### config.mk
export PLATFORM = ihp-sg13g2
export DESIGN_NAME = mem_access_ctrl_flat
export DESIGN_NICKNAME = d
export VERILOG_FILES = /design/src/rtl/mem_access_if.sv /design/src/rtl/mem_access_ctrl.sv /design/src/flat_wrapper.sv
export SDC_FILE = /design/constraint.sdc
export NUM_CORES = 1
export LEC_CHECK = 0
export BUFFER_PORTS_ARGS = -buffer_cell sg13g2_buf_1
export CAP_MARGIN = 20
export CORE_ASPECT_RATIO = 1.1
export CORE_MARGIN = 22
export CORE_UTILIZATION = 57
export CTS_CLUSTER_DIAMETER = 150
export CTS_CLUSTER_SIZE = 7
export DETAILED_ROUTE_END_ITERATION = 10
export PLACE_DENSITY = 0.85
export SETUP_SLACK_MARGIN = 0.5
export SLEW_MARGIN = 20
export SYNTH_ARGS = -nofsm -noshare
export SYNTH_HDL_FRONTEND = slang
export SYNTH_SLANG_ARGS = --single-unit
### constraint.sdc
create_clock -name clk -period 4.09 [get_ports clk]
set_input_delay 0.818 -clock clk [delete_from_list [all_inputs] [get_ports clk]]
set_output_delay 0.818 -clock clk [all_outputs]
set_load 0.02 [all_outputs]
### src/rtl/mem_access_if.sv
// Request/response bundle between the core-side load/store path, mem_access_ctrl
// and the data memory.
interface mem_access_if;
  logic [31:0] addr;
  logic [31:0] wdata_in;
  logic        start;
  logic        we;
  logic [1:0]  size;
  logic        sign_ext;
  logic        busy;
  logic        done;
  logic        err;
  logic [31:0] rdata_out;
  logic [31:0] mem_addr;
  logic [31:0] mem_wdata;
  logic [3:0]  mem_be;
  logic        mem_we;
  logic        mem_req;
  logic        mem_ack;
  logic [31:0] mem_rdata;

  modport master (
    input  addr, wdata_in, start, we, size, sign_ext, mem_ack, mem_rdata,
    output busy, done, err, rdata_out, mem_addr, mem_wdata, mem_be, mem_we, mem_req
  );

  modport slave (
    output addr, wdata_in, start, we, size, sign_ext, mem_ack, mem_rdata,
    input  busy, done, err, rdata_out, mem_addr, mem_wdata, mem_be, mem_we, mem_req
  );
endinterface

### src/rtl/mem_access_ctrl.sv
// Load/store access controller: aligns the address, builds byte enables and
// replicated store data, runs the req/ack handshake with timeout, extends loads.
module mem_access_ctrl #(
  parameter int unsigned TIMEOUT = 16
) (
  input  logic         clk,
  input  logic         rst,
  mem_access_if.master bus
);

  localparam int unsigned CNT_W = 8;

  typedef enum logic [1:0] {IDLE, REQ, DONE, ERR} state_t;

  state_t             state_q, state_d;
  logic [CNT_W-1:0]   cnt_q, cnt_d;
  logic [1:0]         size_q, size_d;
  logic [1:0]         off_q, off_d;
  logic               sext_q, sext_d;
  logic               busy_q, busy_d;
  logic               done_q, done_d;
  logic               err_q, err_d;
  logic [31:0]        rdata_q, rdata_d;
  logic [31:0]        addr_q, addr_d;
  logic [31:0]        wdata_q, wdata_d;
  logic [3:0]         be_q, be_d;
  logic               mwe_q, mwe_d;
  logic               req_q, req_d;

  logic               legal_c;
  logic [3:0]         be_c;
  logic [31:0]        wdata_c;
  logic [31:0]        lane_c;
  logic [31:0]        load_c;

  // Alignment check, byte enables and lane replication from the live request
  always_comb begin
    legal_c = 1'b0;
    be_c    = 4'b1111;
    wdata_c = bus.wdata_in;
    case (bus.size)
      2'b00: begin
        legal_c = 1'b1;
        be_c    = 4'b0001 << bus.addr[1:0];
        wdata_c = {4{bus.wdata_in[7:0]}};
      end
      2'b01: begin
        legal_c = ~bus.addr[0];
        be_c    = bus.addr[1] ? 4'b1100 : 4'b0011;
        wdata_c = {2{bus.wdata_in[15:0]}};
      end
      2'b10: legal_c = (bus.addr[1:0] == 2'b00);
      default: legal_c = 1'b0;
    endcase
  end

  // Load lane extraction and extension using the latched request attributes
  always_comb begin
    lane_c = bus.mem_rdata >> {off_q, 3'b000};
    case (size_q)
      2'b00:   load_c = sext_q ? {{24{lane_c[7]}}, lane_c[7:0]} : {24'h0, lane_c[7:0]};
      2'b01:   load_c = sext_q ? {{16{lane_c[15]}}, lane_c[15:0]} : {16'h0, lane_c[15:0]};
      default: load_c = bus.mem_rdata;
    endcase
  end

  always_comb begin
    state_d = state_q;
    cnt_d   = cnt_q;
    size_d  = size_q;
    off_d   = off_q;
    sext_d  = sext_q;
    done_d  = 1'b0;
    err_d   = 1'b0;
    rdata_d = rdata_q;
    addr_d  = addr_q;
    wdata_d = wdata_q;
    be_d    = be_q;
    mwe_d   = mwe_q;
    req_d   = req_q;
    case (state_q)
      IDLE: begin
        if (bus.start) begin
          size_d = bus.size;
          off_d  = bus.addr[1:0];
          sext_d = bus.sign_ext;
          cnt_d  = '0;
          if (legal_c) begin
            state_d = REQ;
            req_d   = 1'b1;
            mwe_d   = bus.we;
            addr_d  = {bus.addr[31:2], 2'b00};
            be_d    = be_c;
            wdata_d = wdata_c;
          end else begin
            state_d = ERR;
            err_d   = 1'b1;
          end
        end
      end
      REQ: begin
        // An ack in the final timeout cycle still completes the transfer
        if (bus.mem_ack) begin
          state_d = DONE;
          done_d  = 1'b1;
          req_d   = 1'b0;
          mwe_d   = 1'b0;
          if (!mwe_q) rdata_d = load_c;
        end else if (cnt_q + CNT_W'(1) == CNT_W'(TIMEOUT)) begin
          state_d = ERR;
          err_d   = 1'b1;
          req_d   = 1'b0;
          mwe_d   = 1'b0;
        end else begin
          cnt_d = cnt_q + CNT_W'(1);
        end
      end
      DONE:    state_d = IDLE;
      ERR:     state_d = IDLE;
      default: state_d = IDLE;
    endcase
    busy_d = (state_d != IDLE);
  end

  always_ff @(posedge clk or posedge rst) begin
    if (rst) begin
      state_q <= IDLE;
      cnt_q   <= '0;
      size_q  <= '0;
      off_q   <= '0;
      sext_q  <= 1'b0;
      busy_q  <= 1'b0;
      done_q  <= 1'b0;
      err_q   <= 1'b0;
      rdata_q <= '0;
      addr_q  <= '0;
      wdata_q <= '0;
      be_q    <= '0;
      mwe_q   <= 1'b0;
      req_q   <= 1'b0;
    end else begin
      state_q <= state_d;
      cnt_q   <= cnt_d;
      size_q  <= size_d;
      off_q   <= off_d;
      sext_q  <= sext_d;
      busy_q  <= busy_d;
      done_q  <= done_d;
      err_q   <= err_d;
      rdata_q <= rdata_d;
      addr_q  <= addr_d;
      wdata_q <= wdata_d;
      be_q    <= be_d;
      mwe_q   <= mwe_d;
      req_q   <= req_d;
    end
  end

  assign bus.busy      = busy_q;
  assign bus.done      = done_q;
  assign bus.err       = err_q;
  assign bus.rdata_out = rdata_q;
  assign bus.mem_addr  = addr_q;
  assign bus.mem_wdata = wdata_q;
  assign bus.mem_be    = be_q;
  assign bus.mem_we    = mwe_q;
  assign bus.mem_req   = req_q;

endmodule

### src/flat_wrapper.sv
// flat-port wrapper written by rule: the top's interface ports become plain ports
module mem_access_ctrl_flat 
#(
  parameter int unsigned TIMEOUT = 16
)
  (clk, rst, bus_addr, bus_wdata_in, bus_start, bus_we, bus_size, bus_sign_ext, bus_mem_ack, bus_mem_rdata, bus_busy, bus_done, bus_err, bus_rdata_out, bus_mem_addr, bus_mem_wdata, bus_mem_be, bus_mem_we, bus_mem_req);
  mem_access_if bus_i ();
  input  logic clk;
  input  logic rst;
  input wire logic [$bits(bus_i.addr)-1:0] bus_addr;
  input wire logic [$bits(bus_i.wdata_in)-1:0] bus_wdata_in;
  input wire logic [$bits(bus_i.start)-1:0] bus_start;
  input wire logic [$bits(bus_i.we)-1:0] bus_we;
  input wire logic [$bits(bus_i.size)-1:0] bus_size;
  input wire logic [$bits(bus_i.sign_ext)-1:0] bus_sign_ext;
  input wire logic [$bits(bus_i.mem_ack)-1:0] bus_mem_ack;
  input wire logic [$bits(bus_i.mem_rdata)-1:0] bus_mem_rdata;
  output wire logic [$bits(bus_i.busy)-1:0] bus_busy;
  output wire logic [$bits(bus_i.done)-1:0] bus_done;
  output wire logic [$bits(bus_i.err)-1:0] bus_err;
  output wire logic [$bits(bus_i.rdata_out)-1:0] bus_rdata_out;
  output wire logic [$bits(bus_i.mem_addr)-1:0] bus_mem_addr;
  output wire logic [$bits(bus_i.mem_wdata)-1:0] bus_mem_wdata;
  output wire logic [$bits(bus_i.mem_be)-1:0] bus_mem_be;
  output wire logic [$bits(bus_i.mem_we)-1:0] bus_mem_we;
  output wire logic [$bits(bus_i.mem_req)-1:0] bus_mem_req;
  assign bus_i.addr = bus_addr;
  assign bus_i.wdata_in = bus_wdata_in;
  assign bus_i.start = bus_start;
  assign bus_i.we = bus_we;
  assign bus_i.size = bus_size;
  assign bus_i.sign_ext = bus_sign_ext;
  assign bus_i.mem_ack = bus_mem_ack;
  assign bus_i.mem_rdata = bus_mem_rdata;
  assign bus_busy = bus_i.busy;
  assign bus_done = bus_i.done;
  assign bus_err = bus_i.err;
  assign bus_rdata_out = bus_i.rdata_out;
  assign bus_mem_addr = bus_i.mem_addr;
  assign bus_mem_wdata = bus_i.mem_wdata;
  assign bus_mem_be = bus_i.mem_be;
  assign bus_mem_we = bus_i.mem_we;
  assign bus_mem_req = bus_i.mem_req;
  mem_access_ctrl #(.TIMEOUT(TIMEOUT)) u_core (.clk(clk), .rst(rst), .bus(bus_i));
endmodule
### ihp-sg13g2_excerpts/config.mk
# Excerpt of ihp-sg13g2/config.mk
# The design's config.mk overrides what is set with ?=.
export DONT_USE_CELLS += \
sg13g2_lgcp_1 \
sg13g2_sighold \
sg13g2_slgcp_1 \
sg13g2_dfrbp_2
export IO_PLACER_V ?= Metal2
export IO_PLACER_H ?= Metal3
export CORE_MARGIN ?= 17.5
export PLACE_DENSITY ?= 0.65
export MIN_ROUTING_LAYER    ?= Metal2
export MAX_ROUTING_LAYER    ?= Metal5
### ihp-sg13g2_excerpts/tech.lef
# Excerpt of ihp-sg13g2/lef/sg13g2_tech.lef
LAYER Metal1
  TYPE ROUTING ;
  DIRECTION HORIZONTAL ;
  PITCH 0.42 ;
  WIDTH 0.16 ;
END Metal1
LAYER Metal2
  TYPE ROUTING ;
  DIRECTION VERTICAL ;
  PITCH 0.48 ;
  WIDTH 0.20 ;
END Metal2
LAYER Metal3
  TYPE ROUTING ;
  DIRECTION HORIZONTAL ;
  PITCH 0.42 ;
  WIDTH 0.20 ;
END Metal3
LAYER Metal4
  TYPE ROUTING ;
  DIRECTION VERTICAL ;
  PITCH 0.48 ;
  WIDTH 0.20 ;
END Metal4
LAYER Metal5
  TYPE ROUTING ;
  DIRECTION HORIZONTAL ;
  PITCH 0.42 ;
  WIDTH 0.20 ;
END Metal5
# Excerpt of ihp-sg13g2/lef/sg13g2_stdcell.lef
SITE CoreSite
  CLASS CORE ;
  SIZE 0.48 BY 3.78 ;
END CoreSite
### ihp-sg13g2_excerpts/setRC.tcl
# Excerpt of ihp-sg13g2/setRC.tcl
# kohm/um and pF/um, for estimates until the routed wires are extracted.
set_layer_rc -layer Metal2 -resistance 2.53519E-03 -capacitance 1.69121E-04
set_layer_rc -layer Metal3 -resistance 1.54329E-03 -capacitance 1.82832E-04
set_layer_rc -layer Metal4 -resistance 6.31424E-04 -capacitance 1.66454E-04
set_layer_rc -layer Metal5 -resistance 6.84051E-04 -capacitance 8.57431E-05
set_wire_rc -signal -resistance 2.07259E-03 -capacitance 1.73072E-04
set_wire_rc -clock -resistance 2.48603E-03 -capacitance 1.44812E-04
### ihp-sg13g2_excerpts/cells.lib
/* Parts of the Liberty data used for synthesis and timing (excerpt, values as in the source). It
   holds, for a selection of cell families, the type with the most total area after synthesis of run
   1. It also covers part of the worst setup path after synthesis of run 1. Delay tables are given
   for some arcs of that path, cut to the rows and columns near its slews and loads. Where several
   tables fit an arc's edges, the slowest sets its delay; tables that set no delay on this path are
   left out. Everything else is left out. */
/* ihp-sg13g2/lib/sg13g2_stdcell_typ_1p20V_25C.lib */
library (sg13g2_stdcell_typ_1p20V_25C) {
  delay_model : table_lookup;
  capacitive_load_unit (1,pf);
  leakage_power_unit : "1pW";
  time_unit : "1ns";
  voltage_unit : "1V";
  input_threshold_pct_fall : 50;
  input_threshold_pct_rise : 50;
  nom_temperature : 25;
  nom_voltage : 1.2;
  output_threshold_pct_fall : 50;
  output_threshold_pct_rise : 50;
  slew_lower_threshold_pct_fall : 20;
  slew_lower_threshold_pct_rise : 20;
  slew_upper_threshold_pct_fall : 80;
  slew_upper_threshold_pct_rise : 80;
  operating_conditions (sg13g2_stdcell_typ_1p20V_25C) {
    process : 1;
    temperature : 25;
    voltage : 1.2;
  }
  lu_table_template (TIMING_DELAY_7x7ds1) {
    variable_1 : input_net_transition;
    variable_2 : total_output_net_capacitance;
  }
  cell (sg13g2_and2_2) {
    area : 10.8864;
    pin (X) {
      direction : "output";
      function : "(A*B)";
      timing () {
        related_pin : "B";
        timing_sense : positive_unate;
        timing_type : combinational;
        cell_rise (TIMING_DELAY_7x7ds1) {
          index_1 ("0.0186, 0.0966");
          index_2 ("0.001, 0.0468");
          values ( \
            "0.0863817, 0.164218", \
            "0.119986, 0.198528" \
          );
        }
      }
    }
    pin (A) {
      direction : "input";
      capacitance : 0.00253864;
    }
    pin (B) {
      direction : "input";
      capacitance : 0.00255322;
    }
  }
  cell (sg13g2_buf_16) {
    area : 45.36;
    pin (X) {
      direction : "output";
      function : "A";
      timing () {
        related_pin : "A";
        timing_sense : positive_unate;
        timing_type : combinational;
        cell_rise (TIMING_DELAY_7x7ds1) {
          index_1 ("0.0186, 0.0966");
          index_2 ("0.001, 0.3744");
          values ( \
            "0.0559696, 0.129942", \
            "0.09361, 0.168776" \
          );
        }
      }
    }
    pin (A) {
      direction : "input";
      capacitance : 0.0170499;
    }
  }
  cell (sg13g2_buf_8) {
    area : 23.5872;
    pin (X) {
      direction : "output";
      function : "A";
      timing () {
        related_pin : "A";
        timing_sense : positive_unate;
        timing_type : combinational;
        cell_fall (TIMING_DELAY_7x7ds1) {
          index_1 ("0.0186, 0.0966, 0.174");
          index_2 ("0.001, 0.1872");
          values ( \
            "0.0630408, 0.128584", \
            "0.100198, 0.166951", \
            "0.124937, 0.193854" \
          );
        }
      }
    }
    pin (A) {
      direction : "input";
      capacitance : 0.00856578;
    }
  }
  cell (sg13g2_dfrbpq_1) {
    area : 48.9888;
    cell_leakage_power : 510.516;
    pin (Q) {
      direction : "output";
      function : "IQ";
    }
    pin (CLK) {
      direction : "input";
      capacitance : 0.00276968;
    }
    pin (D) {
      direction : "input";
      capacitance : 0.00141962;
    }
    pin (RESET_B) {
      direction : "input";
      capacitance : 0.00508666;
    }
    ff (IQ,IQN) {
      clear : "RESET_B'";
      clocked_on : "CLK";
      next_state : "D";
    }
  }
  cell (sg13g2_mux2_1) {
    area : 18.144;
    cell_leakage_power : 246.339;
    pin (X) {
      direction : "output";
      function : "(!S*A0)+(S*A1)";
      timing () {
        related_pin : "S";
        timing_sense : negative_unate;
        timing_type : combinational;
        when : "(A0 * !A1)";
        cell_fall (TIMING_DELAY_7x7ds1) {
          index_1 ("0.0186, 0.0966");
          index_2 ("0.001, 0.0234, 0.039");
          values ( \
            "0.138607, 0.204684, 0.240811", \
            "0.171992, 0.237997, 0.274246" \
          );
        }
      }
    }
    pin (A0) {
      direction : "input";
      capacitance : 0.00278055;
    }
    pin (A1) {
      direction : "input";
      capacitance : 0.00288461;
    }
    pin (S) {
      direction : "input";
      capacitance : 0.00505031;
    }
  }
  cell (sg13g2_nand3b_1) {
    area : 12.7008;
    cell_leakage_power : 134.524;
    pin (Y) {
      direction : "output";
      function : "!(!A_N*B*C)";
    }
    pin (A_N) {
      direction : "input";
      capacitance : 0.00222256;
    }
    pin (B) {
      direction : "input";
      capacitance : 0.00297309;
    }
    pin (C) {
      direction : "input";
      capacitance : 0.00298984;
    }
  }
  cell (sg13g2_nor3_2) {
    area : 16.3296;
    pin (Y) {
      direction : "output";
      function : "!(A+B+C)";
      timing () {
        related_pin : "A";
        timing_sense : negative_unate;
        timing_type : combinational;
        cell_rise (TIMING_DELAY_7x7ds1) {
          index_1 ("0.0186, 0.0966, 0.174");
          index_2 ("0.001, 0.0468");
          values ( \
            "0.0698204, 0.274513", \
            "0.0948904, 0.301871", \
            "0.109775, 0.323608" \
          );
        }
      }
    }
    pin (A) {
      direction : "input";
      capacitance : 0.00575969;
    }
    pin (B) {
      direction : "input";
      capacitance : 0.0057518;
    }
    pin (C) {
      direction : "input";
      capacitance : 0.00557185;
    }
  }
  cell (sg13g2_o21ai_1) {
    area : 9.072;
    cell_leakage_power : 126.64;
    pin (Y) {
      direction : "output";
      function : "!((A1+A2)*B1)";
    }
    pin (A1) {
      direction : "input";
      capacitance : 0.00337155;
    }
    pin (A2) {
      direction : "input";
      capacitance : 0.0033406;
    }
    pin (B1) {
      direction : "input";
      capacitance : 0.00320963;
    }
  }
  cell (sg13g2_or2_2) {
    area : 10.8864;
    pin (X) {
      direction : "output";
      function : "(A+B)";
      timing () {
        related_pin : "B";
        timing_sense : positive_unate;
        timing_type : combinational;
        cell_rise (TIMING_DELAY_7x7ds1) {
          index_1 ("0.0186, 0.0966");
          index_2 ("0.001, 0.0468");
          values ( \
            "0.0626715, 0.1338", \
            "0.102294, 0.174421" \
          );
        }
      }
    }
    pin (A) {
      direction : "input";
      capacitance : 0.00245609;
    }
    pin (B) {
      direction : "input";
      capacitance : 0.00228363;
    }
  }
}
# [Yosys cells after proc, flatten, opt, wreduce, memory -nomap -nowiden]
# Index checks and enable logic that the tools add are counted.
[totals] ff_bits=118 in_bits=104 output_inout_bits=105 elab_cells=74
[classes] addsub=1 eq_ne=12 n_shift=2 n_mux=31 bitwise=2 reduce_logical=12
[op_table] op="32-bit case mux with 2 select lines" count=2
[op_table] op="32-bit two-way mux" count=2
[op_table] op="32-bit by 5-bit >> shifter with 16-bit output" count=1
[op_table] op="8-bit two-way mux" count=3
[op_table] op="8-bit case mux with 2 select lines" count=1
[op_table] op="1-bit two-way mux" count=12
[op_table] op="8-bit by 1-bit adder with 8-bit output (second input constant)" count=1
[op_table] op="8-bit by 5-bit equality test with 1-bit output (second input constant)" count=1
[op_table] op="2-bit logical NOT" count=4
[op_table] op="2-bit two-way mux" count=4
[op_table] op="4-bit case mux with 2 select lines" count=1
[op_table] op="4-bit AND reduction" count=2
[op_table] op="2-bit by 1-bit equality test with 1-bit output (second input constant)" count=3
[op_table] op="2-bit equality test (second input constant)" count=3
[op_table] op="2-bit inequality test (second input constant)" count=3
[op_table] op="1-bit case mux with 2 select lines" count=3
[op_table] op="2-bit case mux with 3 select lines" count=1
[op_table] op="3-bit AND reduction" count=2
[op_table] op="4-bit two-way mux" count=1
[op_table] op="2-bit nonzero test" count=2
[op_table] op="1-bit by 2-bit left shift with 4-bit output (first input constant)" count=1
[op_table] op="3-bit by 2-bit inequality test with 1-bit output (second input constant)" count=1
[op_table] op="1-bit case mux with 3 select lines" count=1
[op_table] op="2-bit by 1-bit inequality test with 1-bit output (second input constant)" count=1
[op_table] op="3 further kinds" count=4

# [Longest topological paths before layout]
# Gate-level depths: netlist of run 1.
[depth] word_depth=6 ltp_mapped=7 mapped_depth_nobuf=4

# [Worst setup path after synthesis of run 1]
# Ideal clock, no wire load.
[synth_path] kind="input -> register" from="in bus_size[0]" to="reg u_core.addr_q[10], in the netlist u_core.bus.mem_addr[10]" setup_time_ns=0.122 t_arrival_ns=1.520 t_required_ns=3.968 path_slack_ns=2.448 path_stages=7 path_buffers=3 path_cell_list="buf_8 > nor3_2 > or2_2 > and2_2 > buf_16 > buf_16 > mux2_1"
[synth_via] elab_chain_len=3 elab_cells_between_ends=5 cone_classes="eq/ne (2); mux (1); reduce/logical (2)"
[synth_rtl] item="start, declared" line_no="flat_wrapper.sv:14" source="input wire logic [$bits(bus_i.size)-1:0] bus_size;"
[synth_rtl] item="2-bit equality test (tied with other cells)" line_no="mem_access_ctrl.sv:41" source="case (bus.size)"
[synth_rtl] item="1-bit case mux with 3 select lines *" line_no="mem_access_ctrl.sv:41"
[synth_rtl] item="3-bit AND reduction (no line) *"
[synth_rtl] item="end signal, assigned" line_no="mem_access_ctrl.sv:151" source="addr_q <= addr_d;"
[synth_rtl] item="end, declared" line_no="mem_access_ctrl.sv:24" source="logic [31:0] addr_q, addr_d;"
# Mark *: on every way between the ends. The rest lies on a longest branch, timed or not.
# A chain may end at the register's enable or synchronous reset.

# [Worst setup path in the final report of run 1]
[layout_path] from="in bus_size[0]" to="reg u_core.addr_q[9], in the netlist u_core.bus.mem_addr[9]"
# The elaborated chain is that of the path after synthesis.

# [Use of the excerpt's cells after synthesis of run 1]
[synth_cells_by_type] cell_type="dfrbpq_1" count=118 total_area_um2=5780.7
[synth_cells_by_type] cell_type="mux2_1" count=97 total_area_um2=1760.0
[synth_cells_by_type] cell_type="o21ai_1" count=51 total_area_um2=462.7
[synth_cells_by_type] cell_type="nand3b_1" count=28 total_area_um2=355.6
[synth_cells_by_type] cell_type="buf_16" count=7 total_area_um2=317.5
[synth_cells_by_type] cell_type="buf_8" count=8 total_area_um2=188.7
[synth_cells_by_type] cell_type="nor3_2" count=1 total_area_um2=16.3
[synth_cells_by_type] cell_type="and2_2" count=1 total_area_um2=10.9
[synth_cells_by_type] cell_type="or2_2" count=1 total_area_um2=10.9
[synth_cells_by_type] cell_type="other types (29)" count=228 total_area_um2=2121.9
[synth_cells_by_type] cell_type="all cells" count=540 total_area_um2=11025.1

# [Slew, load and delay along the worst setup path after synthesis of run 1]
# Ideal clock, no wire load.
[synth_launch] kind="input -> register" input_arrival_ns=0.8180
[synth_arcs] cell_type="buf_8" arc="A->X" edge_in_out="fall->fall" input_slew_ns=0.0000 fanout=9 load_pF=0.0300 arc_delay_ns=0.0644
[synth_arcs] cell_type="nor3_2" arc="A->Y" edge_in_out="fall->rise" input_slew_ns=0.0262 fanout=2 load_pF=0.0059 arc_delay_ns=0.0940
[synth_arcs] cell_type="or2_2" arc="B->X" edge_in_out="rise->rise" input_slew_ns=0.0734 fanout=4 load_pF=0.0112 arc_delay_ns=0.1064
[synth_arcs] cell_type="and2_2" arc="B->X" edge_in_out="rise->rise" input_slew_ns=0.0382 fanout=1 load_pF=0.0173 arc_delay_ns=0.1226
[synth_arcs] cell_type="buf_16" arc="A->X" edge_in_out="rise->rise" input_slew_ns=0.0539 fanout=9 load_pF=0.1071 arc_delay_ns=0.0942
[synth_arcs] cell_type="buf_16" arc="A->X" edge_in_out="rise->rise" input_slew_ns=0.0416 fanout=10 load_pF=0.0510 arc_delay_ns=0.0770
[synth_arcs] cell_type="mux2_1" arc="S->X" edge_in_out="rise->fall" input_slew_ns=0.0276 fanout=1 load_pF=0.0014 arc_delay_ns=0.1437
[synth_path_end] t_arrival_ns=1.5203 t_required_ns=3.9679 path_slack_ns=2.4476

==> results.sh, run 1 <==
export IMPL_synthCells=540
export IMPL_min_period_ns=2.22
export IMPL_cp_top_family="buffers and inverters"
export IMPL_cts_tree="done"
export IMPL_status="complete, but fails checks"
export IMPL_critPathMaxFanout=8
export IMPL_drv_cap=0
export IMPL_io_buffers=206
export IMPL_viasPerCell=6.27
export IMPL_grt_pass1_wl_um=38400
export IMPL_drt_antenna_violating_nets=0
export IMPL_grt_remaining_overflow=0
export IMPL_swShare=0.272
export IMPL_cts_sinks=118
export IMPL_grt_usage=0.103
export IMPL_netSwitchingPower_mw=1.50
export IMPL_synth_seq_area_share=0.524
export IMPL_insertion_delay_ns=0.36
export IMPL_design_area_um2=13700
export IMPL_worst_pin_slew_ns=0.481
export IMPL_clock_path_buffers=3
export IMPL_hold_buffers=0
export IMPL_startpoint_type="input pin"
export IMPL_most_common_layout_cells="265 x buf_1, 118 x dfrbpq_1, 97 x mux2_1, 51 x o21ai_1, 45 x nand2_1"
export IMPL_clk_pin_slew_worst_paths_ns=0.02
export IMPL_cts_resized=0
export IMPL_drv_fanout=1
export IMPL_wl_metal3_um=11500
export IMPL_ys_ff_latch=118
export IMPL_postCtsSetupBuffers=0
export IMPL_setup_tns_ns=0
export IMPL_die_w_um=177
export IMPL_grt_pass1_vias=5348
export IMPL_fin_hold_ws_ns=0.288
export IMPL_die_h_um=190
export IMPL_p_clk_frac=0.292
export IMPL_yosysTopAreaCell="dfrbpq_1"
export IMPL_synth_flop_cell="dfrbpq_1"
export IMPL_combPwrFrac=0.261
export IMPL_syn_avg_cell_area_um2=20.4
export IMPL_rrSetupSlack_ns=2.45
export IMPL_fin_crit_sh=0.543
export IMPL_cp_data_arrival_time_ns=2.46
export IMPL_wl_metal4_um=1250
export IMPL_slew_headroom=0.808
export IMPL_hold_path_class="flop to flop"
export IMPL_syn_to_final_growth_pct=24.7
export IMPL_finalClockSkew_ns=0.00840
export IMPL_fillers=782
export IMPL_antenna_cells=0
export IMPL_intPower_mw=4.03
export IMPL_drc=0
export IMPL_crit_chain="buf_1, buf_1, nor3_2, or2_2, and2_2, buf_1, buf_1, buf_1, mux2_1"
export IMPL_synth_area_leaders="dfrbpq_1 52%, mux2_1 16%, o21ai_1 4.2%, nand3b_1 3.2%, nand2_1 3.0%"
export IMPL_layout_drive_gt1_share=0.0789
export IMPL_p_seq_frac=0.447
export IMPL_slowest_delay_ns=0.25
export IMPL_place_congestion=0.607
export IMPL_p_leak_nw=448
export IMPL_placed_area_um2=12200
export IMPL_max_freq_mhz=450
export IMPL_totalWireLength_um=25500
export IMPL_worst_path_buf_inv=5
export IMPL_antenna_found_initial=0
export IMPL_vdd_ir_drop_max_mv=3.03
export IMPL_violations="fanout limit"
export IMPL_cts_made_buffers=49
export IMPL_start_util=0.579
export IMPL_dieArea_um2=33500
export IMPL_cp_slowest_cell="buf_1"
export IMPL_slew_violations=0
export IMPL_syn_area_um2=11000
export IMPL_crit_path_end_kind="flop"
export IMPL_setup_violations=0
export IMPL_avgRoutedWirePerCell_um=31.0
export IMPL_synth_warnings=1
export IMPL_num_vias=5166
export IMPL_dp_hpwl_um=20300
export IMPL_wl_metal2_um=12700
export IMPL_finalPower_mw=5.53
export IMPL_taps=0
export IMPL_cpMostUsedCell="buf_1"
export IMPL_core_um2=19000
export IMPL_crit_type="input pin to flop"
export IMPL_pin_count=209
export IMPL_worst_endpoint_required_ns=4.33
export IMPL_final_hold_violation_count=0
export IMPL_synth_top_area_frac=0.524
export IMPL_first_pass_iters=4
export IMPL_layout_commonest_cell="buf_1"
export IMPL_rows=38
export IMPL_htree_levels=5
export IMPL_cts_root_buf="buf_8"
export IMPL_yosysUniqueCellTypes=38
export IMPL_rsz0062_at_grt="false"
export IMPL_final_nets=920
export IMPL_drtIter0Drc=385
export IMPL_grt_max_degree=17
export IMPL_cellPowerDensity_nw_per_um2=403
metal layers:
| metal | GRT usage | part of all wire |
|---|---|---|
| Metal5 | 0 | 0.0014 |
| Metal3 | 0.159 | 0.45 |
| Metal2 | 0.258 | 0.50 |
| Metal4 | 0.00472 | 0.049 |
path summary, 6_finish.rpt:
check                                                          from                                   end  depth (start not counted)
worst max register to register          u_core.state_q[1]$_DFF_PP0_    u_core.bus.mem_addr[9]$_DFFE_PP0P_                          7
worst min-delay path            u_core.bus.rdata_out[7]$_DFFE_PP0P_   u_core.bus.rdata_out[7]$_DFFE_PP0P_                          2
worst min register to register  u_core.bus.rdata_out[7]$_DFFE_PP0P_   u_core.bus.rdata_out[7]$_DFFE_PP0P_                          2
min in group asynchronous                                       rst   u_core.bus.mem_addr[31]$_DFFE_PP0P_                          2
max in group asynchronous                                       rst  u_core.bus.mem_wdata[21]$_DFFE_PP0P_                          6
worst max-delay path                                    bus_size[0]    u_core.bus.mem_addr[9]$_DFFE_PP0P_                          9
synth_stat cells (all sizes together) (7+ instances only):
| cell | count |
|---|---|
| a21oi | 16 |
| a22oi | 26 |
| and2 | 12 |
| buf | 42 |
| dfrbpq | 118 |
| inv | 21 |
| mux2 | 97 |
| nand2 | 45 |
| nand2b | 8 |
| nand3 | 21 |
| nand3b | 28 |
| nor2 | 11 |
| nor2b | 8 |
| nor3 | 7 |
| o21ai | 51 |
registers in the layout, indices dropped and copies added (netlist names):
signal and flops:
u_core.bus.mem_wdata 32, u_core.bus.mem_addr 30, u_core.bus.busy 1, u_core.state_q 2
u_core.cnt_q 8, u_core.bus.err 1, u_core.size_q 2, u_core.bus.done 1
u_core.bus.mem_req 1, u_core.bus.rdata_out 32, u_core.off_q 2, u_core.sext_q 1
u_core.bus.mem_be 4, u_core.bus.mem_we 1
layout make-up:
type                    instances  area, um^2  area share
inverters                      21         116     0.00845
flip-flops and latches        118        5780       0.420
repair buffers                266        1930       0.141
clock buffers                  49        1500       0.109
tie cells                       2        14.5     0.00106
clock inverters                10        54.4     0.00396
multi-input cells             358        4350       0.316
worst register-to-register path, stage by stage, from the launching register on:
cell and delay (ns):
dfrbpq_1 0.21, nand2b_2 0.15, nor2_2 0.08, and2_2 0.17, buf_1 0.21, buf_1 0.24, buf_1 0.25, mux2_1 0.22
power groups by stage:
stage          Sequential, mW  Combinational (mW)  Clock [mW]
2_1_floorplan            2.70               0.818           0
3_3_place_gp             2.47                1.39           0
3_5_place_dp             2.48                1.44           0
4_1_cts                  2.48                1.45        1.63
5_1_grt                  2.52                1.56        1.69
6_report                 2.48                1.44        1.62
through the flow:
step                 util  setup WS, ns  instances
floorplan               -          1.04        541
global placement    0.641          1.62        765
detailed placement  0.641          1.53        765
CTS                 0.723          1.88        824
global route        0.723          1.77        824
finish              0.723          1.87        824
cell families (layout without fill, tap and decap cells):
| kind of cell | Yosys count | count (layout) | synth area share |
|---|---|---|---|
| buffers and inverters | 63 | 346 | 0.0808 |
| AOI/OAI and AO/OA | 100 | 100 | 0.0906 |
| other | 1 | 2 | 0.000658 |
| and+or+nand+nor | 158 | 158 | 0.138 |
| DFF | 118 | 118 | 0.524 |
| xor gates and xnor gates | 2 | 2 | 0.00263 |
| muxes | 98 | 98 | 0.163 |
(Power assumes the default switching activity.)
==> run 2: changes to the inputs <==
Settings changed: CORE_UTILIZATION 57 to 47, PLACE_DENSITY 0.85 to 0.75.
Clock period 4.09 ns to 1.8 ns, I/O delays scaled along.
==> results.sh, run 2 (synthesized netlist as in run 1, its figures left out) <==
export IMPL_status="complete, but fails checks"
export IMPL_violations="fanout limit"
export IMPL_design_area_um2=13900
export IMPL_final_nets=936
export IMPL_final_hold_violation_count=0
export IMPL_dieArea_um2=38900
export IMPL_clock_path_buffers=3
export IMPL_crit_path_end_kind="flop"
export IMPL_rrSetupSlack_ns=0.59
export IMPL_layout_drive_gt1_share=0.0917
export IMPL_intPower_mw=9.20
export IMPL_cp_top_family="simple AND/OR/NAND/NOR gates"
export IMPL_layout_commonest_cell="buf_1"
export IMPL_ff_latch_area_um2=5780
export IMPL_viasPerCell=6.20
export IMPL_drv_fanout=1
export IMPL_antenna_found_initial=0
export IMPL_startpoint_type="flop"
export IMPL_path_depth=6
export IMPL_drtIter0Drc=260
export IMPL_min_period_ns=1.21
export IMPL_most_common_layout_cells="272 x buf_1, 118 x dfrbpq_1, 97 x mux2_1, 51 x o21ai_1, 45 x nand2_1"
export IMPL_grt_max_degree=17
export IMPL_r2r_end="u_core.bus.rdata_out[21]$_DFFE_PP0P_"
export IMPL_swShare=0.273
export IMPL_crit_chain="nand3b_1, nand2b_2, buf_1, buf_1, nand2_1, nand3b_1"
export IMPL_reg2reg_depth=6
export IMPL_drc=0
export IMPL_critPathMaxFanout=8
export IMPL_worst_endpoint_required_ns=2.03
export IMPL_totalWireLength_um=26800
export IMPL_io_buffers=206
export IMPL_insertion_delay_ns=0.37
export IMPL_cp_slowest_cell="dfrbpq_1"
export IMPL_slew_violations=0
export IMPL_first_pass_iters=4
export IMPL_grt_pass1_wl_um=40300
export IMPL_crit_type="flop to flop"
export IMPL_multi_input_area_um2=4360
export IMPL_clk_pin_slew_worst_paths_ns=0.02
export IMPL_cts_root_buf="buf_8"
export IMPL_r2r_start="u_core.state_q[0]$_DFF_PP0_"
export IMPL_min_from="bus_sign_ext"
export IMPL_worst_pin_slew_ns=0.304
export IMPL_place_congestion=0.646
export IMPL_slew_headroom=0.879
export IMPL_p_leak_nw=678
export IMPL_die_w_um=190
export IMPL_combPwrFrac=0.263
export IMPL_grt_usage=0.0918
export IMPL_drt_antenna_violating_nets=0
export IMPL_setup_worst_path_end="u_core.bus.rdata_out[21]$_DFFE_PP0P_"
export IMPL_htree_levels=5
export IMPL_core_um2=23200
export IMPL_die_h_um=205
export IMPL_placed_area_um2=12300
export IMPL_cp_data_arrival_time_ns=1.45
export IMPL_netSwitchingPower_mw=3.45
export IMPL_pre_cts_ws_ns=0.235
export IMPL_cts_made_buffers=49
export IMPL_cts_sinks=118
export IMPL_worst_path_buf_inv=2
export IMPL_hold_path_class="input pin to flop"
export IMPL_cts_tree="done"
export IMPL_antenna_cells=0
export IMPL_fin_crit_sh=0.674
export IMPL_pin_count=209
export IMPL_rows=42
export IMPL_slowest_delay_ns=0.27
export IMPL_fin_ws_ns=0.586
export IMPL_avgRoutedWirePerCell_um=31.9
export IMPL_drv_cap=0
export IMPL_taps=0
export IMPL_critical_path_startpoint="u_core.state_q[0]$_DFF_PP0_"
export IMPL_finalClockSkew_ns=0.0102
export IMPL_setup_tns_ns=0
export IMPL_rsz0062_at_grt="false"
export IMPL_grt_remaining_overflow=0
export IMPL_vdd_ir_drop_max_mv=21.3
export IMPL_p_seq_frac=0.446
export IMPL_num_vias=5205
export IMPL_setup_violations=0
export IMPL_dp_hpwl_um=21500
export IMPL_syn_to_final_growth_pct=26.3
export IMPL_cellPowerDensity_nw_per_um2=909
export IMPL_p_clk_frac=0.291
export IMPL_grt_pass1_vias=5542
export IMPL_fillers=1198
export IMPL_start_util=0.476
export IMPL_max_freq_mhz=824
-- run 2: worst min path at each step --
stage	cells after the start	slack (ns)	to
finish	2	0.19	u_core.sext_q$_DFFE_PP0P_
global route	2	0.16	u_core.bus.mem_addr[26]$_DFFE_PP0P_
CTS	2	0.17	u_core.bus.mem_addr[5]$_DFFE_PP0P_
detailed placement	2	0.29	u_core.bus.mem_req$_DFFE_PP0P_
global placement	2	0.28	u_core.bus.rdata_out[7]$_DFFE_PP0P_
floorplan	2	0.29	u_core.cnt_q[2]$_DFFE_PP0P_
-- run 2: through the flow --
stage / util / std cells / hold slack, ns / power [mW]
after global routing: 0.601 / 840 / 0.161 / 13.2
final: 0.601 / 840 / 0.188 / 12.7
after floorplan: - / 541 / 0.292 / 7.97
after CTS: 0.598 / 836 / 0.166 / 12.7
after detailed placement: 0.531 / 777 / 0.293 / 8.98
after global placement: 0.531 / 777 / 0.280 / 8.88
-- run 2: final cells by class --
cell class	instances	area share
Sequential cell	118	0.415
Multi-Input combinational cell	358	0.313
Timing Repair Buffer	282	0.150
Clock buffer	49	0.108
Inverter	21	0.00873
Clock inverter	10	0.00391
Tie cell	2	0.00104
-- run 2: worst reg2reg max path, stage delays in order (launching register included) --
cell and delay [ns]:
dfrbpq_1 0.27, nand3b_1 0.18, nand2b_2 0.21, buf_1 0.12, buf_1 0.15, nand2_1 0.07
nand3b_1 0.09
-- run 2: power by group through the flow --
stage | Combinational, mW | Clock, mW | Sequential [mW]
final | 3.33 | 3.68 | 5.64
after CTS | 3.33 | 3.71 | 5.66
after global routing | 3.60 | 3.85 | 5.75
after global placement | 3.24 | 0 | 5.64
after detailed placement | 3.32 | 0 | 5.66
after floorplan | 1.86 | 0 | 6.11
-- run 2: what timing repair did --
action	in CTS	in global routing
setup buffers	0	4
resized for setup	0	7
setup endpoints to repair	0	46
hold buffers	0	0
-- run 2: metal layers --
layer	track usage	routed length, um	vias up
Metal3	0.151	12800	142
Metal5	0	9	-
Metal1	-	-	2596
Metal2	0.223	13200	2465
Metal4	0.000694	801	2
==> run 3: changes to the inputs <==
Settings changed: CORE_UTILIZATION 47 to 52, PLACE_DENSITY 0.75 to 0.79.
Clock period 1.8 ns to 1.13 ns, I/O delays scaled along.
==> results.sh, run 3 (synthesized netlist as in run 1, its figures left out) <==
export IMPL_status="complete, but fails checks"
export IMPL_violations="fanout limit, setup timing"
export IMPL_final_nets=1111
export IMPL_wl_metal2_um=20000
export IMPL_clk_pin_slew_worst_paths_ns=0.03
export IMPL_drv_cap=0
export IMPL_die_h_um=197
export IMPL_grt_pass1_vias=6304
export IMPL_wl_metal3_um=15000
export IMPL_cts_made_buffers=49
export IMPL_fillers=519
export IMPL_cts_sinks=118
export IMPL_cts_root_buf="buf_8"
export IMPL_dp_hpwl_um=20900
export IMPL_drtIter0Drc=900
export IMPL_setup_tns_ns=-0.0621
export IMPL_num_vias=6856
export IMPL_insertion_delay_ns=0.38
export IMPL_fin_ws_ns=-0.0317
export IMPL_dr_max_layer_used="Metal5"
export IMPL_slew_headroom=0.912
export IMPL_min_from="bus_addr[17]"
export IMPL_rows=40
export IMPL_most_common_layout_cells="267 x buf_1, 183 x buf_8, 113 x dfrbpq_2, 97 x mux2_1, 51 x o21ai_1"
export IMPL_setup_violations=4
export IMPL_cp_data_arrival_time_ns=1.39
export IMPL_final_core_util=0.871
export IMPL_grt_usage=0.130
export IMPL_final_hold_violation_count=0
export IMPL_die_w_um=183
export IMPL_cellPowerDensity_nw_per_um2=1450
export IMPL_core_um2=21000
export IMPL_worst_endpoint_required_ns=1.36
export IMPL_start_util=0.526
export IMPL_grt_remaining_overflow=0
export IMPL_dieArea_um2=36000
export IMPL_finalClockSkew_ns=0.0201
export IMPL_syn_to_final_growth_pct=65.6
export IMPL_layout_drive_gt1_share=0.391
export IMPL_totalWireLength_um=39200
export IMPL_crit_type="flop to flop"
export IMPL_rsz0062_at_grt="true"
export IMPL_htree_levels=5
export IMPL_hold_buffers=0
export IMPL_p_leak_nw=434
export IMPL_fin_hold_ws_ns=0.0446
export IMPL_slew_violations=0
export IMPL_cts_tree="done"
export IMPL_layout_commonest_cell="buf_1"
export IMPL_avgRoutedWirePerCell_um=38.6
export IMPL_drc=0
export IMPL_antenna_found_initial=0
export IMPL_pin_count=209
export IMPL_taps=0
export IMPL_vdd_ir_drop_max_mv=21.8
export IMPL_hold_path_class="input pin to flop"
export IMPL_r2r_start="u_core.off_q[1]$_DFFE_PP0P_"
export IMPL_clock_path_buffers=3
export IMPL_startpoint_type="flop"
export IMPL_critPathMaxFanout=8
export IMPL_pre_cts_ws_ns=-0.0732
export IMPL_r2r_end="u_core.bus.rdata_out[19]$_DFFE_PP0P_"
export IMPL_viasPerCell=6.75
export IMPL_rrSetupSlack_ns=-0.03
export IMPL_grt_pass1_wl_um=51400
export IMPL_antenna_cells=0
export IMPL_drv_fanout=1
export IMPL_worst_pin_slew_ns=0.220
export IMPL_crit_path_end_kind="flop"
export IMPL_fin_crit_sh=1.03
export IMPL_max_freq_mhz=861
export IMPL_first_pass_iters=5
export IMPL_wl_metal4_um=4220
export IMPL_finalPower_mw=26.4
export IMPL_min_to="u_core.bus.mem_addr[17]$_DFFE_PP0P_"
export IMPL_drt_antenna_violating_nets=0
export IMPL_min_period_ns=1.16
export IMPL_io_buffers=206
export IMPL_place_congestion=0.636
export IMPL_grt_max_degree=17
export IMPL_reg2reg_depth=6
export IMPL_holdPathStages=2
## run 3: cell count changes in the layout (fill, tap and decap cells not counted), sizes merged
cell	delta
buf	+176
## run 3: per-layer routing
layer   vias up  track usage
Metal5        -            0
Metal4        8       0.0184
Metal3      559        0.175
Metal2     3324        0.350
Metal1     2965            -
## run 3: stage by stage
stage | instance area, um^2 | instances
after global placement | 13000 | 806
after detailed placement | 13000 | 806
after global routing | 18300 | 1016
after CTS | 17400 | 950
after floorplan | 11300 | 541
final | 18300 | 1016
## run 3: cell type report
class | count | area, um^2 | share of cell area
flip-flops and latches | 118 | 5990 | 0.328
tie cells | 2 | 14.5 | 0.000795
clock inverters | 10 | 54.4 | 0.00298
repair buffers | 457 | 6050 | 0.331
multi-input cells | 358 | 4490 | 0.246
inverters | 21 | 151 | 0.00825
clock buffers | 50 | 1510 | 0.0828
## run 3: worst max-delay path, cell delays in order (launching register included)
cell and delay (ns):
dfrbpq_2 0.21, mux2_1 0.18, a22oi_1 0.13, a21oi_2 0.15
buf_2 0.13, buf_8 0.09, nand3b_1 0.14
## run 3: timing repair
action,in CTS,in global routing
resized for setup,361,56
setup buffers,84,66
endpoints found under the setup margin,221,221
pin swaps,17,24
## run 3: how the worst max path moves through the flow
| stage | slack (ns) | from | end |
|---|---|---|---|
| 2_1_floorplan | 0.11 | bus_size[0] | u_core.bus.mem_addr[10]$_DFFE_PP0P_ |
| 3_3_place_gp | -0.05 | bus_addr[0] | u_core.bus.mem_addr[30]$_DFFE_PP0P_ |
| 3_5_place_dp | -0.07 | bus_size[0] | u_core.bus.mem_wdata[26]$_DFFE_PP0P_ |
| 4_1_cts | 0.10 | u_core.off_q[0]$_DFFE_PP0P_ | u_core.bus.rdata_out[19]$_DFFE_PP0P_ |
| 5_1_grt | -0.06 | u_core.off_q[1]$_DFFE_PP0P_ | u_core.bus.rdata_out[19]$_DFFE_PP0P_ |
| 6_report | -0.03 | u_core.off_q[1]$_DFFE_PP0P_ | u_core.bus.rdata_out[19]$_DFFE_PP0P_ |
## run 3: report_power, final
part / internal [mW] / switching (mW) / total, mW
sequential: 8.58 / 1.19 / 9.77
combinational: 6.29 / 4.30 / 10.6
clock: 4.23 / 1.82 / 6.05
total: 19.1 / 7.31 / 26.4
